## config.mk

```make
export PLATFORM = ihp-sg13g2
export DESIGN_NAME = io_port_arbiter
export DESIGN_NICKNAME = d
export VERILOG_FILES = /design/src/rtl/io_arb_pkg.sv /design/src/rtl/io_port_arbiter_rr.sv /design/src/rtl/io_port_arbiter.sv
export SDC_FILE = /design/constraint.sdc
export NUM_CORES = 1
export LEC_CHECK = 0
export BUFFER_PORTS_ARGS = -buffer_cell sg13g2_buf_2
export CORE_MARGIN = 20
export CORE_UTILIZATION = 35
export CTS_BUF_LIST = sg13g2_buf_4
export DETAILED_ROUTE_END_ITERATION = 8
export GPL_TIMING_DRIVEN = 0
export PLACE_DENSITY_LB_ADDON = 0.1
export SKIP_CTS_REPAIR_TIMING = 1
export SLEW_MARGIN = 5
export SYNTH_ARGS = -nofsm -noshare
export SYNTH_HDL_FRONTEND = slang
export SYNTH_HIERARCHICAL = 1
export SYNTH_SLANG_ARGS = --single-unit
export TNS_END_PERCENT = 5
```

## constraint.sdc

```tcl
create_clock -name clk -period 2.6 [get_ports clk]
set_clock_uncertainty 0.05 [all_clocks]
set_input_delay 0 -clock clk [delete_from_list [all_inputs] [get_ports clk]]
set_output_delay 0 -clock clk [all_outputs]
set_load 0.01 [all_outputs]
```

## src/rtl/io_arb_pkg.sv

```systemverilog
`default_nettype none
// ============================================================================
// Module   : io_arb_pkg
// Purpose  : Shared state encoding, grant codes and defaults for the IO arbiter
// Revision : 1.0  initial release
// ============================================================================
package io_arb_pkg;

    typedef enum logic [1:0] {
        S_IDLE   = 2'd0,
        S_SETUP  = 2'd1,
        S_STROBE = 2'd2,
        S_DONE   = 2'd3
    } state_e;

    localparam logic [1:0] GNT_A = 2'b01;
    localparam logic [1:0] GNT_B = 2'b10;

    localparam int unsigned DEF_NUM_PORTS     = 8;
    localparam int unsigned DEF_STROBE_CYCLES = 2;

endpackage
`default_nettype wire

```

## src/rtl/io_port_arbiter_rr.sv

```systemverilog
`default_nettype none
// ============================================================================
// Module   : rr_arbiter2
// Purpose  : Two-way round-robin arbiter; the pointer moves only on a tie
// Revision : 1.0  initial release
// ============================================================================
module rr_arbiter2
    import io_arb_pkg::*;
(
    input  logic       clk,
    input  logic       rst,
    input  logic [1:0] req_i,
    input  logic       update_i,
    output logic [1:0] gnt_o
);

    logic last_b_q;

    always_ff @(posedge clk or posedge rst) begin
        if (rst) begin
            last_b_q <= 1'b1;
        end else if (update_i) begin
            last_b_q <= gnt_o[1];
        end
    end

    always_comb begin
        gnt_o = 2'b00;
        if (req_i == 2'b11) begin
            gnt_o = last_b_q ? GNT_A : GNT_B;
        end else if (req_i[0]) begin
            gnt_o = GNT_A;
        end else if (req_i[1]) begin
            gnt_o = GNT_B;
        end
    end

endmodule
`default_nettype wire

```

## src/rtl/io_port_arbiter.sv

```systemverilog
`default_nettype none
// ============================================================================
// Module   : io_port_arbiter
// Purpose  : Shares the IO port block between two requesters with fixed
//            setup / strobe / release timing and registered outputs
// Revision : 1.0  initial release
// ============================================================================
module io_port_arbiter
    import io_arb_pkg::*;
#(
    parameter int unsigned NUM_PORTS     = DEF_NUM_PORTS,
    parameter int unsigned STROBE_CYCLES = DEF_STROBE_CYCLES,
    parameter int unsigned ADDR_W        = 8,
    parameter int unsigned DATA_W        = 8
) (
    input  logic              clk,
    input  logic              rst,
    input  logic              a_req,
    input  logic              a_we,
    input  logic [ADDR_W-1:0] a_addr,
    input  logic [DATA_W-1:0] a_wdata,
    output logic              a_ack,
    output logic              a_err,
    output logic [DATA_W-1:0] a_rdata,
    input  logic              b_req,
    input  logic              b_we,
    input  logic [ADDR_W-1:0] b_addr,
    input  logic [DATA_W-1:0] b_wdata,
    output logic              b_ack,
    output logic              b_err,
    output logic [DATA_W-1:0] b_rdata,
    output logic [ADDR_W-1:0] addr,
    output logic              RE,
    output logic              WE,
    output logic [DATA_W-1:0] Din,
    input  logic [DATA_W-1:0] Dout,
    output logic              busy
);

    localparam logic [ADDR_W:0] C_NUM_PORTS   = (ADDR_W+1)'(NUM_PORTS);
    localparam logic [3:0]      C_STROBE_LAST = 4'(STROBE_CYCLES - 1);

    state_e              state_q, state_d;
    logic [3:0]          cnt_q, cnt_d;
    logic                gnt_b_q, gnt_b_d;
    logic                op_wr_q, op_wr_d;
    logic                op_err_q, op_err_d;
    logic                re_q, re_d;
    logic                we_q, we_d;
    logic [ADDR_W-1:0]   addr_q, addr_d;
    logic [DATA_W-1:0]   din_q, din_d;
    logic                a_ack_q, a_ack_d, b_ack_q, b_ack_d;
    logic                a_err_q, a_err_d, b_err_q, b_err_d;
    logic [DATA_W-1:0]   a_rdata_q, a_rdata_d, b_rdata_q, b_rdata_d;
    logic                busy_q, busy_d;

    logic [1:0]          w_req;
    logic [1:0]          w_gnt;
    logic                w_update;
    logic                w_sel_we;
    logic [ADDR_W-1:0]   w_sel_addr;
    logic [DATA_W-1:0]   w_sel_wdata;
    logic                w_sel_bad;

    assign w_req    = {b_req, a_req};
    assign w_update = (state_q == S_IDLE) && (w_req == 2'b11);

    rr_arbiter2 u_arb (
        .clk      (clk),
        .rst      (rst),
        .req_i    (w_req),
        .update_i (w_update),
        .gnt_o    (w_gnt)
    );

    assign w_sel_we    = w_gnt[1] ? b_we    : a_we;
    assign w_sel_addr  = w_gnt[1] ? b_addr  : a_addr;
    assign w_sel_wdata = w_gnt[1] ? b_wdata : a_wdata;
    assign w_sel_bad   = ({1'b0, w_sel_addr} >= C_NUM_PORTS);

    always_ff @(posedge clk or posedge rst) begin
        if (rst) begin
            state_q   <= S_IDLE;
            cnt_q     <= '0;
            gnt_b_q   <= 1'b0;
            op_wr_q   <= 1'b0;
            op_err_q  <= 1'b0;
            re_q      <= 1'b0;
            we_q      <= 1'b0;
            addr_q    <= '0;
            din_q     <= '0;
            a_ack_q   <= 1'b0;
            b_ack_q   <= 1'b0;
            a_err_q   <= 1'b0;
            b_err_q   <= 1'b0;
            a_rdata_q <= '0;
            b_rdata_q <= '0;
            busy_q    <= 1'b0;
        end else begin
            state_q   <= state_d;
            cnt_q     <= cnt_d;
            gnt_b_q   <= gnt_b_d;
            op_wr_q   <= op_wr_d;
            op_err_q  <= op_err_d;
            re_q      <= re_d;
            we_q      <= we_d;
            addr_q    <= addr_d;
            din_q     <= din_d;
            a_ack_q   <= a_ack_d;
            b_ack_q   <= b_ack_d;
            a_err_q   <= a_err_d;
            b_err_q   <= b_err_d;
            a_rdata_q <= a_rdata_d;
            b_rdata_q <= b_rdata_d;
            busy_q    <= busy_d;
        end
    end

    always_comb begin
        state_d   = state_q;
        cnt_d     = cnt_q;
        gnt_b_d   = gnt_b_q;
        op_wr_d   = op_wr_q;
        op_err_d  = op_err_q;
        re_d      = 1'b0;
        we_d      = 1'b0;
        addr_d    = addr_q;
        din_d     = din_q;
        a_ack_d   = 1'b0;
        b_ack_d   = 1'b0;
        a_err_d   = 1'b0;
        b_err_d   = 1'b0;
        a_rdata_d = a_rdata_q;
        b_rdata_d = b_rdata_q;

        case (state_q)
            S_IDLE: begin
                if (|w_req) begin
                    gnt_b_d  = w_gnt[1];
                    op_wr_d  = w_sel_we;
                    op_err_d = w_sel_bad;
                    // Out-of-range requests never touch the port pins.
                    if (w_sel_bad) begin
                        state_d = S_DONE;
                    end else begin
                        state_d = S_SETUP;
                        addr_d  = w_sel_addr;
                        if (w_sel_we) begin
                            din_d = w_sel_wdata;
                        end
                    end
                end
            end
            S_SETUP: begin
                state_d = S_STROBE;
                cnt_d   = C_STROBE_LAST;
                re_d    = ~op_wr_q;
                we_d    = op_wr_q;
            end
            S_STROBE: begin
                if (cnt_q == 4'd0) begin
                    state_d = S_DONE;
                    if (!op_wr_q) begin
                        if (gnt_b_q) b_rdata_d = Dout;
                        else         a_rdata_d = Dout;
                    end
                end else begin
                    cnt_d = cnt_q - 4'd1;
                    re_d  = re_q;
                    we_d  = we_q;
                end
            end
            S_DONE: begin
                state_d = S_IDLE;
                a_ack_d = ~gnt_b_q;
                b_ack_d = gnt_b_q;
                a_err_d = ~gnt_b_q & op_err_q;
                b_err_d = gnt_b_q & op_err_q;
                if (op_err_q) begin
                    if (gnt_b_q) b_rdata_d = '0;
                    else         a_rdata_d = '0;
                end
            end
            default: state_d = S_IDLE;
        endcase

        busy_d = (state_d != S_IDLE);
    end

    assign addr    = addr_q;
    assign Din     = din_q;
    assign RE      = re_q;
    assign WE      = we_q;
    assign a_ack   = a_ack_q;
    assign b_ack   = b_ack_q;
    assign a_err   = a_err_q;
    assign b_err   = b_err_q;
    assign a_rdata = a_rdata_q;
    assign b_rdata = b_rdata_q;
    assign busy    = busy_q;

endmodule
`default_nettype wire
```

## ihp-sg13g2_excerpts/config.mk

```make
# Some lines of ihp-sg13g2/config.mk
# A value set with ?= is a default, which the design's own settings replace.
export DONT_USE_CELLS += \
sg13g2_lgcp_1 \
sg13g2_sighold \
sg13g2_slgcp_1 \
sg13g2_dfrbp_2
export IO_PLACER_V ?= Metal2
export IO_PLACER_H ?= Metal3
export CORE_MARGIN ?= 17.5
export PLACE_DENSITY ?= 0.65
export MIN_ROUTING_LAYER    ?= Metal2
export MAX_ROUTING_LAYER    ?= Metal5
```

## ihp-sg13g2_excerpts/tech.lef

```lef
# Some lines of ihp-sg13g2/lef/sg13g2_tech.lef
LAYER Metal2
  TYPE ROUTING ;
  DIRECTION VERTICAL ;
  PITCH 0.48 ;
  WIDTH 0.20 ;
END Metal2
LAYER Metal3
  TYPE ROUTING ;
  DIRECTION HORIZONTAL ;
  PITCH 0.42 ;
  WIDTH 0.20 ;
END Metal3
LAYER Metal4
  TYPE ROUTING ;
  DIRECTION VERTICAL ;
  PITCH 0.48 ;
  WIDTH 0.20 ;
END Metal4
LAYER Metal5
  TYPE ROUTING ;
  DIRECTION HORIZONTAL ;
  PITCH 0.42 ;
  WIDTH 0.20 ;
END Metal5
# Some lines of ihp-sg13g2/lef/sg13g2_stdcell.lef
SITE CoreSite
  CLASS CORE ;
  SIZE 0.48 BY 3.78 ;
END CoreSite
```

## ihp-sg13g2_excerpts/setRC.tcl

```tcl
# Some lines of ihp-sg13g2/setRC.tcl
# kohm/um and pF/um, for estimates until the routed wires are extracted.
set_layer_rc -layer Metal2 -resistance 2.53519E-03 -capacitance 1.69121E-04
set_layer_rc -layer Metal3 -resistance 1.54329E-03 -capacitance 1.82832E-04
set_layer_rc -layer Metal4 -resistance 6.31424E-04 -capacitance 1.66454E-04
set_layer_rc -layer Metal5 -resistance 6.84051E-04 -capacitance 8.57431E-05
set_wire_rc -signal -resistance 2.07259E-03 -capacitance 1.73072E-04
set_wire_rc -clock -resistance 2.48603E-03 -capacitance 1.44812E-04
```

## ihp-sg13g2_excerpts/cells.lib

```liberty
/* Parts of the Liberty data used for synthesis and timing (excerpt, values as in the source).
   Cells: for some kinds of gate, the type with the most instances after synthesis of run 1. Some
   cells of the worst setup path after layout of run 1 are included. Delay tables are given for some
   arcs of that path, cut to the rows and columns near its slews and loads. Of an arc's conditions,
   only those that set its delay on the path are kept. Everything else is left out. */
/* ihp-sg13g2/lib/sg13g2_stdcell_typ_1p20V_25C.lib */
library (sg13g2_stdcell_typ_1p20V_25C) {
  delay_model : table_lookup;
  capacitive_load_unit (1,pf);
  leakage_power_unit : "1pW";
  time_unit : "1ns";
  voltage_unit : "1V";
  nom_temperature : 25;
  nom_voltage : 1.2;
  operating_conditions (sg13g2_stdcell_typ_1p20V_25C) {
    process : 1;
    temperature : 25;
    voltage : 1.2;
  }
  lu_table_template (TIMING_DELAY_7x7ds1) {
    variable_1 : input_net_transition;
    variable_2 : total_output_net_capacitance;
  }
  cell (sg13g2_and2_1) {
    area : 9.072;
    cell_leakage_power : 137.61;
    pin (X) {
      direction : "output";
      function : "(A*B)";
      timing () {
        related_pin : "B";
        timing_sense : positive_unate;
        timing_type : combinational;
        cell_rise (TIMING_DELAY_7x7ds1) {
          index_1 ("0.0186, 0.0966");
          index_2 ("0.001, 0.0234, 0.039");
          values ( \
            "0.0708644, 0.139707, 0.183297", \
            "0.101782, 0.171414, 0.21506" \
          );
        }
      }
    }
    pin (A) {
      direction : "input";
      capacitance : 0.00254256;
    }
    pin (B) {
      direction : "input";
      capacitance : 0.00253612;
    }
  }
  cell (sg13g2_dfrbpq_1) {
    area : 48.9888;
    cell_leakage_power : 510.516;
    pin (Q) {
      direction : "output";
      function : "IQ";
      timing () {
        related_pin : "CLK";
        timing_sense : non_unate;
        timing_type : rising_edge;
        cell_rise (TIMING_DELAY_7x7ds1) {
          index_1 ("0.0186, 0.0966");
          index_2 ("0.001, 0.0234");
          values ( \
            "0.156312, 0.221556", \
            "0.193883, 0.259702" \
          );
        }
      }
    }
    pin (CLK) {
      direction : "input";
      capacitance : 0.00276968;
    }
    pin (D) {
      direction : "input";
      capacitance : 0.00141962;
    }
    pin (RESET_B) {
      direction : "input";
      capacitance : 0.00508666;
    }
    ff (IQ,IQN) {
      clear : "RESET_B'";
      clocked_on : "CLK";
      next_state : "D";
    }
  }
  cell (sg13g2_dlygate4sd3_1) {
    area : 16.3296;
    pin (X) {
      direction : "output";
      function : "A";
      timing () {
        related_pin : "A";
        timing_sense : positive_unate;
        timing_type : combinational;
        cell_fall (TIMING_DELAY_7x7ds1) {
          index_1 ("0.0186, 0.0966");
          index_2 ("0.001, 0.0234");
          values ( \
            "0.35893, 0.437052", \
            "0.402075, 0.480173" \
          );
        }
      }
    }
    pin (A) {
      direction : "input";
      capacitance : 0.00150175;
    }
  }
  cell (sg13g2_mux2_1) {
    area : 18.144;
    cell_leakage_power : 246.339;
    pin (X) {
      direction : "output";
      function : "(!S*A0)+(S*A1)";
      timing () {
        related_pin : "S";
        timing_sense : negative_unate;
        timing_type : combinational;
        when : "(A0 * !A1)";
        cell_fall (TIMING_DELAY_7x7ds1) {
          index_1 ("0.174, 0.3294");
          index_2 ("0.001, 0.0234, 0.039");
          values ( \
            "0.193266, 0.259153, 0.295551", \
            "0.223782, 0.289763, 0.326061" \
          );
        }
      }
    }
    pin (A0) {
      direction : "input";
      capacitance : 0.00278055;
    }
    pin (A1) {
      direction : "input";
      capacitance : 0.00288461;
    }
    pin (S) {
      direction : "input";
      capacitance : 0.00505031;
    }
  }
  cell (sg13g2_nor2b_1) {
    area : 9.072;
    cell_leakage_power : 130.258;
    pin (Y) {
      direction : "output";
      function : "!(A+!B_N)";
    }
    pin (A) {
      direction : "input";
      capacitance : 0.00292348;
    }
    pin (B_N) {
      direction : "input";
      capacitance : 0.00226593;
    }
  }
  cell (sg13g2_o21ai_1) {
    area : 9.072;
    cell_leakage_power : 126.64;
    pin (Y) {
      direction : "output";
      function : "!((A1+A2)*B1)";
    }
    pin (A1) {
      direction : "input";
      capacitance : 0.00337155;
    }
    pin (A2) {
      direction : "input";
      capacitance : 0.0033406;
    }
    pin (B1) {
      direction : "input";
      capacitance : 0.00320963;
    }
  }
}
```

# Use of the excerpt's cells after synthesis of run 1
[synth_cell_usage] cell_type="dfrbpq_1" n=49 total_area_um2=2400.5
[synth_cell_usage] cell_type="mux2_1" n=39 total_area_um2=707.6
[synth_cell_usage] cell_type="and2_1" n=13 total_area_um2=117.9
[synth_cell_usage] cell_type="nor2b_1" n=9 total_area_um2=81.6
[synth_cell_usage] cell_type="o21ai_1" n=9 total_area_um2=81.6
[synth_cell_usage] cell_type="other types (18)" n=54 total_area_um2=509.7
[synth_cell_usage] cell_type="total" n=173 total_area_um2=3899.0

# Worst setup path after layout of run 1, arc by arc
# Extracted parasitics: loads include the wires, and delays are computed at the effective capacitance, not at the whole load.
[layout_launch] path_kind="register to register" launch_clk_at_ns=0.2275
[layout_path_arcs] cell_type="dfrbpq_1" pins="CLK -> Q" edges="rise -> rise" wire_delay_in_ns=0.0000 input_transition_ns=0.0508 fanout=2 output_load_pF=0.0069 arc_delay_ns=0.1892
[layout_path_arcs] cell_type="nand2b_1" pins="A_N -> Y" edges="rise -> rise" wire_delay_in_ns=0.0000 input_transition_ns=0.0386 fanout=2 output_load_pF=0.0083 arc_delay_ns=0.0820
[layout_path_arcs] cell_type="and2_1" pins="B -> X" edges="rise -> rise" wire_delay_in_ns=0.0000 input_transition_ns=0.0479 fanout=1 output_load_pF=0.0091 arc_delay_ns=0.1074
[layout_path_arcs] cell_type="buf_8" pins="A -> X" edges="rise -> rise" wire_delay_in_ns=0.0000 input_transition_ns=0.0488 fanout=7 output_load_pF=0.0369 arc_delay_ns=0.0845
[layout_path_arcs] cell_type="buf_1" pins="A -> X" edges="rise -> rise" wire_delay_in_ns=0.0003 input_transition_ns=0.0319 fanout=3 output_load_pF=0.0191 arc_delay_ns=0.1083
[layout_path_arcs] cell_type="buf_1" pins="A -> X" edges="rise -> rise" wire_delay_in_ns=0.0005 input_transition_ns=0.0855 fanout=8 output_load_pF=0.0521 arc_delay_ns=0.2241
[layout_path_arcs] cell_type="mux2_1" pins="S -> X" edges="rise -> fall" wire_delay_in_ns=0.0004 input_transition_ns=0.2164 fanout=1 output_load_pF=0.0036 arc_delay_ns=0.2092
[layout_path_arcs] cell_type="dlygate4sd3_1" pins="A -> X" edges="fall -> fall" wire_delay_in_ns=0.0000 input_transition_ns=0.0363 fanout=1 output_load_pF=0.0062 arc_delay_ns=0.3869
[layout_path_arcs] cell_type="mux2_1" pins="A1 -> X" edges="fall -> fall" wire_delay_in_ns=0.0001 input_transition_ns=0.0457 fanout=1 output_load_pF=0.0030 arc_delay_ns=0.1147
[layout_capture] t_arrival_ns=1.7352 t_required_ns=2.6610 path_slack_ns=0.9258

==> results of run 1 <==
per-stage QoR:
stage               instances    util
floorplan                 171       -
global placement          255  0.4331
global route              305  0.4904
CTS                       283  0.4570
finish                    305  0.4904
detailed placement        267  0.4412
registers in the layout (all words and copies together) (netlist names), 2 cells and up:
register,cells
Din,8
a_rdata,8
addr,8
b_rdata,8
cnt_q,4
state_q,2
critical path, cell delays in order, from the launching register on:
cell and delay, ns:
dfrbpq_1 0.19, nand2b_1 0.08, and2_1 0.11, buf_8 0.08
buf_1 0.11, buf_1 0.22, mux2_1 0.21, dlygate4sd3_1 0.39
mux2_1 0.11
report_power, final:
group | internal [µW] | switching [µW]
Clock | 136 | 166
Combinational | 399 | 308
Sequential | 1380 | 85.9
Total | 1910 | 559
cell type report:
class | instances | area, µm²
fillers | 618 | 5467
repair buffers | 118 | 1208
inverters | 6 | 32.66
flip-flops and latches | 49 | 2400
plain buffers | 7 | 76.20
multi-input cells | 109 | 1375
clock buffers | 9 | 130.6
clock inverters | 7 | 38.10
worst max-delay path by stage:
stage                               startpoint             endpoint  slack, ns  depth (start not counted)
floorplan           u_arb/last_b_q$_DFFE_PP1P_   Din[0]$_DFFE_PP0P_       1.26                          7
global placement                           rst  addr[6]$_DFFE_PP0P_       1.07                          2
detailed placement        state_q[0]$_DFF_PP0_   Din[7]$_DFFE_PP0P_       1.06                          8
CTS                       state_q[0]$_DFF_PP0_   Din[7]$_DFFE_PP0P_       1.04                          8
global route        u_arb/last_b_q$_DFFE_PP1P_   Din[2]$_DFFE_PP0P_       0.82                          8
finish              u_arb/last_b_q$_DFFE_PP1P_   Din[2]$_DFFE_PP0P_       0.93                          8
metal layers:
layer,track usage,vias to the layer above,share of wire
Metal2,0.1163,706,0.53
Metal5,0,-,0
Metal3,0.09128,4,0.47
Metal4,0,0,0.0015
Metal1,-,896,-
==> flow_summary.json, run 1 <==
{
  "status": "finished, final reports clean",
  "yosys_warnings": 4,
  "wire_per_inst_um": 26.65,
  "ant_nets": 0,
  "coreArea_mm2": 0.01073,
  "holdWs_ns": 0.004169,
  "synthCells": 171,
  "path_class": "reg -> reg",
  "wl_metal2_mm": 4.286,
  "die_w_um": 145.4,
  "required_ns": 2.66,
  "antenna_found_initial": 0,
  "r2r-start": "u_arb/last_b_q$_DFFE_PP1P_",
  "syn2layout_area_growth_pct": 35.45,
  "drv_fanout": 0,
  "r2r_setup_slack_ns": 0.93,
  "rsz0062_at_grt": "false",
  "ios": 85,
  "viasPerCell": 5.266,
  "clockBufferDepth": 2,
  "hold_violations": 0,
  "hold_depth": 3,
  "start_util": 0.3621,
  "end_kind": "flop",
  "cts_tree": "done",
  "gp_congestion": 0.5570,
  "final-setup-viol-count": 0,
  "worstMarginPinSlew_ns": 0.3696,
  "hp-class": "in -> reg",
  "synth_area_per_cell_um2": 22.72,
  "layout_common_cells": "buf_2, dfrbpq_1, mux2_1, dlygate4sd3_1",
  "route.vias.total": 1606,
  "cts.sinks": 49,
  "nWellTaps": 0,
  "place_area_mm2": 0.004734,
  "die-area_mm2": 0.02113,
  "p_per_area_mw_per_mm2": 469.4,
  "grt_pass1_wl_mm": 11.82,
  "syn-cell-area_mm2": 0.003885,
  "r2r-end": "Din[2]$_DFFE_PP0P_",
  "drive_gt1_frac": 0.3377,
  "synth_nets": 217,
  "rows": 27,
  "drt-total-wl_mm": 8.128,
  "die_y_um": 145.4,
  "drtPass1Iterations": 4,
  "initialDrtViolationCount": 71,
  "setup_ws_ns": 0.9258,
  "grt_max_degree": 9,
  "finalInstanceArea_mm2": 0.005262,
  "grtUsageTotal": 0.05122,
  "leakage_uw": 0.3772,
  "max_cap_violations": 0,
  "slew_headroom": 0.8526,
  "cp_max_fo": 8,
  "numCtsBuffers": 9,
  "dr_wl_metal4_um": 12,
  "grt_overflow": 0,
  "drc_errors": 0,
  "h-tree-depth": 3,
  "cts-root-buf": "buf_4",
  "reg2reg_depth": 8,
  "power.total_uw": 2470,
  "arrival_ns": 1.74,
  "portBuffers": 84,
  "fin_crit_ns": 1.674,
  "critPathLaunchType": "flop",
  "insertion_delay_ns": 0.23,
  "pre_cts_slack_ns": 1.059,
  "final_common_cell": "buf_2",
  "grt_pass1_vias": 1695,
  "hold_path_end": "addr[0]$_DFFE_PP0P_",
  "diodes": 0,
  "ir_worst_vdd_uv": 4855,
  "maxSlewViolCount": 0,
  "hp-start": "b_addr[0]",
  "tns_ns": 0,
  "hpwl_mm": 6.248,
  "fmax_ghz": 0.5973,
  "finalCritPeriodShare": 0.6439,
  "wl_metal3_mm": 3.829,
  "nNetsFinal": 346,
  "cts.clk_slew.worst_paths_ns": 0.05
}
Power figures use the tool's default switching activity.
==> inputs of run 2 (changes only) <==
Clock period 2.6 ns to 1.4 ns, I/O delays scaled along.
==> run 2 against run 1 <==
Flip-flop and latch count unchanged; largest cell class unchanged; via count increased by 0.12%; critical path type unchanged; combinational power increased by 87%; final area increased by 0.76%; setup slack got worse by 0.83 ns; clock power increased by 86%; non-clock buffer count increased by 2; register-to-register slack got worse by 0.83 ns.
==> flow_summary.json, run 2 (synthesis results as in run 1) <==
{
  "status": "finished, final reports clean",
  "cp_num_cells": 7,
  "fillers": 621,
  "path_class": "reg -> reg",
  "leakage_uw": 0.3744,
  "path_buf_inv": 3,
  "insertion_delay_ns": 0.23,
  "crit_family": "buffers and inverters",
  "worstMarginPinSlew_ns": 0.2308,
  "critPathLaunchType": "flop",
  "swShare": 0.2270,
  "diodes": 0,
  "drc_errors": 0,
  "dr_wl_metal4_um": 12,
  "power.total_uw": 4590,
  "layout_common_cells": "buf_2, dfrbpq_1, mux2_1, dlygate4sd3_1",
  "wl_metal3_mm": 3.817,
  "hold_depth": 3,
  "rows": 27,
  "fmax_ghz": 0.7673,
  "hpwl_mm": 6.248,
  "slew_headroom": 0.9080,
  "power_frac_comb": 0.287,
  "final_util": 0.4942,
  "wl_metal2_mm": 4.335,
  "end_kind": "flop",
  "reg2reg_depth": 7,
  "p_int_uw": 3547,
  "rsz0062_at_grt": "false",
  "crit_chain": "nand2b_1 -> and2_1 -> buf_8 -> buf_1 -> buf_1 -> mux2_1 -> mux2_1",
  "syn2layout_area_growth_pct": 36.48,
  "p_per_area_mw_per_mm2": 865.7,
  "crit_path_start": "u_arb/last_b_q$_DFFE_PP1P_",
  "grt_pass1_wl_mm": 11.82,
  "start_util": 0.3621,
  "nNetsFinal": 348,
  "grt_max_degree": 9,
  "ir_worst_vdd_uv": 5021,
  "final_common_cell": "buf_2",
  "viasPerCell": 5.238,
  "r2r-end": "Din[7]$_DFFE_PP0P_",
  "die-area_mm2": 0.02113,
  "wire_per_inst_um": 26.59,
  "cts-root-buf": "buf_4",
  "required_ns": 1.46,
  "nWellTaps": 0,
  "ios": 85,
  "coreArea_mm2": 0.01073,
  "p_clk_frac": 0.122,
  "cts.sinks": 49,
  "die_y_um": 145.4,
  "switchingPower_uw": 1042,
  "ant_nets": 0,
  "finalCritPeriodShare": 0.9310,
  "arrival_ns": 1.36,
  "cts_tree": "done",
  "hp-class": "in -> reg",
  "gp_congestion": 0.5570,
  "drv_fanout": 0,
  "drive_gt1_frac": 0.3518,
  "die_w_um": 145.4,
  "p_seq_frac": 0.591,
  "grtUsageTotal": 0.05122,
  "r2r-start": "u_arb/last_b_q$_DFFE_PP1P_",
  "portBuffers": 84,
  "cts.clk_slew.worst_paths_ns": 0.05,
  "drt-total-wl_mm": 8.164,
  "stdcell_count": 307,
  "critPathCapture": "Din[7]$_DFFE_PP0P_",
  "drtPass1Iterations": 4,
  "h-tree-depth": 3,
  "maxSlewViolCount": 0,
  "route.vias.total": 1608,
  "final-setup-viol-count": 0,
  "cp_max_fo": 8,
  "max_cap_violations": 0,
  "clockBufferDepth": 2,
  "grt_overflow": 0,
  "initialDrtViolationCount": 80,
  "critical-path-max-stage-delay_ns": 0.23,
  "numCtsBuffers": 9,
  "fin_crit_ns": 1.303,
  "r2r_setup_slack_ns": 0.1,
  "hold_violations": 0,
  "grt_pass1_vias": 1695,
  "critPathSlowestCell": "buf_1",
  "antenna_found_initial": 0,
  "dpl.cell_count": 267
}
==> run 2: area by class of cell <==
| type | instances | area (µm²) | area share |
|---|---|---|---|
| Multi-Input combinational cell | 109 | 1379 | 0.2601 |
| Timing Repair Buffer | 120 | 1245 | 0.2348 |
| Buffer | 7 | 76.20 | 0.01437 |
| Sequential cell | 49 | 2400 | 0.4528 |
| Clock inverter | 7 | 38.10 | 0.007187 |
| Clock buffer | 9 | 130.6 | 0.02464 |
| Inverter | 6 | 32.66 | 0.006160 |
==> run 2: how the worst min path moves through the flow <==
stage,start,end
global placement,rst,u_arb/last_b_q$_DFFE_PP1P_
CTS,rst,u_arb/last_b_q$_DFFE_PP1P_
finish,b_we,op_wr_q$_DFFE_PP0P_
global route,b_addr[2],addr[2]$_DFFE_PP0P_
detailed placement,rst,u_arb/last_b_q$_DFFE_PP1P_
floorplan,a_req,u_arb/last_b_q$_DFFE_PP1P_
==> run 2: power groups by stage <==
stage	combinational, µW	clock, µW	sequential [µW]
after floorplan	704	0	2790
after global placement	1240	0	2740
after detailed placement	1270	0	2740
after CTS	1270	591	2720
after global routing	1450	634	2760
final	1320	561	2710
==> run 2: metrics by stage <==
stage               instance area, µm²  TNS, ns  hold WS (ns)  worst slack [ns]
finish                            5302        0      0.004409           0.09667
global route                      5302        0     0.0008166          0.007687
CTS                               4903   -1.308      -0.09473           -0.1628
detailed placement                4734   -1.111        0.1543           -0.1411
global placement                  4647   -6.673        0.1504           -0.1310
floorplan                         3885        0       0.06684           0.05806
==> run 2: per-layer routing <==
layer	share of wire	up-vias	track usage
Metal1	-	896	-
Metal2	0.53	708	0.1163
Metal3	0.47	4	0.09128
Metal4	0.0015	0	0
Metal5	0	-	0
==> run 2: worst reg2reg max path: cells and delay by family, from the launching register on <==
| kind | cells | stage delay, ns |
|---|---|---|
| flops | 1 | 0.19 |
| mux | 2 | 0.33 |
| simple gates | 2 | 0.18 |
| buf+inv | 3 | 0.42 |
==> inputs of run 3 (changes only) <==
Settings changed: GPL_TIMING_DRIVEN 0 to default.
==> run 3 against run 2 <==
The flow now finishes with violations (hold timing); setup slack improved by 0.029 ns; routed wire length fell by 0.71%; critical endpoint unchanged; final area rose by 0.82%; combinational power fell by 4%; first-iteration DRC count fell by 5.0%; via count rose by 2.8%.
==> flow_summary.json, run 3 (synthesis results as in run 1) <==
{
  "status": "complete, but fails checks",
  "violations": "hold timing",
  "cts-root-buf": "buf_4",
  "rows": 27,
  "layout_common_cells": "buf_2, dfrbpq_1, mux2_1, dlygate4sd3_1",
  "cts_tree": "done",
  "diodes": 0,
  "insertion_delay_ns": 0.23,
  "grt_util_metal3": 0.08997,
  "end_kind": "flop",
  "hp-start": "b_addr[2]",
  "max_cap_violations": 0,
  "ios": 85,
  "hold_violations": 1,
  "initialDrtViolationCount": 76,
  "final-setup-viol-count": 0,
  "syn2layout_area_growth_pct": 37.60,
  "worstMarginPinSlew_ns": 0.2777,
  "critPathLaunchType": "flop",
  "hpwl_mm": 6.128,
  "slew_headroom": 0.8893,
  "grt_overflow": 0,
  "grt_max_degree": 9,
  "required_ns": 1.47,
  "cp_max_fo": 8,
  "cts.clk_slew.worst_paths_ns": 0.05,
  "ir_worst_vdd_uv": 7644,
  "grt_pass1_wl_mm": 11.76,
  "place_area_mm2": 0.004734,
  "gp_congestion": 0.5613,
  "leakage_uw": 0.3732,
  "drv_fanout": 0,
  "grt_util_metal2": 0.1160,
  "die_y_um": 145.4,
  "drt-total-wl_mm": 8.106,
  "top_usage_layer": "Metal2",
  "finalCritPeriodShare": 0.9101,
  "coreArea_mm2": 0.01073,
  "grt_util_metal4": 0,
  "drtPass1Iterations": 4,
  "fmax_ghz": 0.7848,
  "wire_per_inst_um": 26.06,
  "drc_errors": 0,
  "holdWs_ns": -0.002279,
  "maxSlewViolCount": 0,
  "crit_path_start": "u_arb/last_b_q$_DFFE_PP1P_",
  "route.vias.total": 1653,
  "nNetsFinal": 352,
  "reg2reg_depth": 7,
  "hp-class": "in -> reg",
  "portBuffers": 84,
  "grt_pass1_vias": 1780,
  "drive_gt1_frac": 0.3376,
  "final_common_cell": "buf_2",
  "ant_nets": 0,
  "h-tree-depth": 3,
  "clockBufferDepth": 2,
  "r2r-start": "u_arb/last_b_q$_DFFE_PP1P_",
  "antenna_found_initial": 0,
  "path_class": "reg -> reg",
  "start_util": 0.3621,
  "finalInstanceArea_mm2": 0.005345,
  "die-area_mm2": 0.02113,
  "p_per_area_mw_per_mm2": 851.7,
  "grtUsageTotal": 0.05080,
  "arrival_ns": 1.34,
  "numCtsBuffers": 9,
  "hold_depth": 3,
  "die_w_um": 145.4,
  "viasPerCell": 5.315,
  "nWellTaps": 0,
  "fin_crit_ns": 1.274,
  "cts.sinks": 49
}
[run 3: per-stage QoR]
stage            util  std cells  power [µW]  setup slack (ns)  setup TNS [ns]
2_1_floorplan       -        171        3490           0.05806               0
3_3_place_gp   0.4412        268        3986            0.1692               0
3_5_place_dp   0.4412        268        3987            0.1219               0
4_1_cts        0.4570        284        4550            0.1075               0
5_1_grt        0.4982        311        4814         -0.003106       -0.003977
6_report       0.4982        311        4553            0.1258               0
[run 3: worst max-delay path: stages (launching register included)]
cell and delay [ns]:
dfrbpq_1 0.18, nand2b_1 0.10, and2_1 0.13, nor4_2 0.14, a22oi_1 0.13, nor3_2 0.11, buf_4 0.15, mux2_1 0.17
[run 3: cell type report]
class | count | area (µm²)
sequential | 49 | 2400
inverter | 6 | 32.66
clock inverter | 7 | 38.10
fill | 614 | 5383
multi-input combinational | 109 | 1375
timing repair buffer | 131 | 1368
clock buffer | 9 | 130.6
[run 3: final timing paths]
kind / end / slack (ns)
min reg2reg: addr[6]$_DFFE_PP0P_ / 0.23
min: addr[2]$_DFFE_PP0P_ / -0.002
max reg2reg: Din[7]$_DFFE_PP0P_ / 0.13
max in group asynchronous: a_rdata[7]$_DFFE_PP0P_ / 0.47
min in group asynchronous: u_arb/last_b_q$_DFFE_PP1P_ / 0.30
max: Din[7]$_DFFE_PP0P_ / 0.13
[run 3: report_power, final]
group | switching (µW) | total (µW) | internal, µW
logic | 548 | 1270 | 719
clock network | 307 | 559 | 252
registers | 172 | 2730 | 2560
total | 1030 | 4550 | 3530
[run 3: routing by layer]
metal / wire length, µm / part of all wire
Metal5: 0 / 0
Metal4: 24 / 0.0030
Metal3: 3828 / 0.47
Metal2: 4252 / 0.52
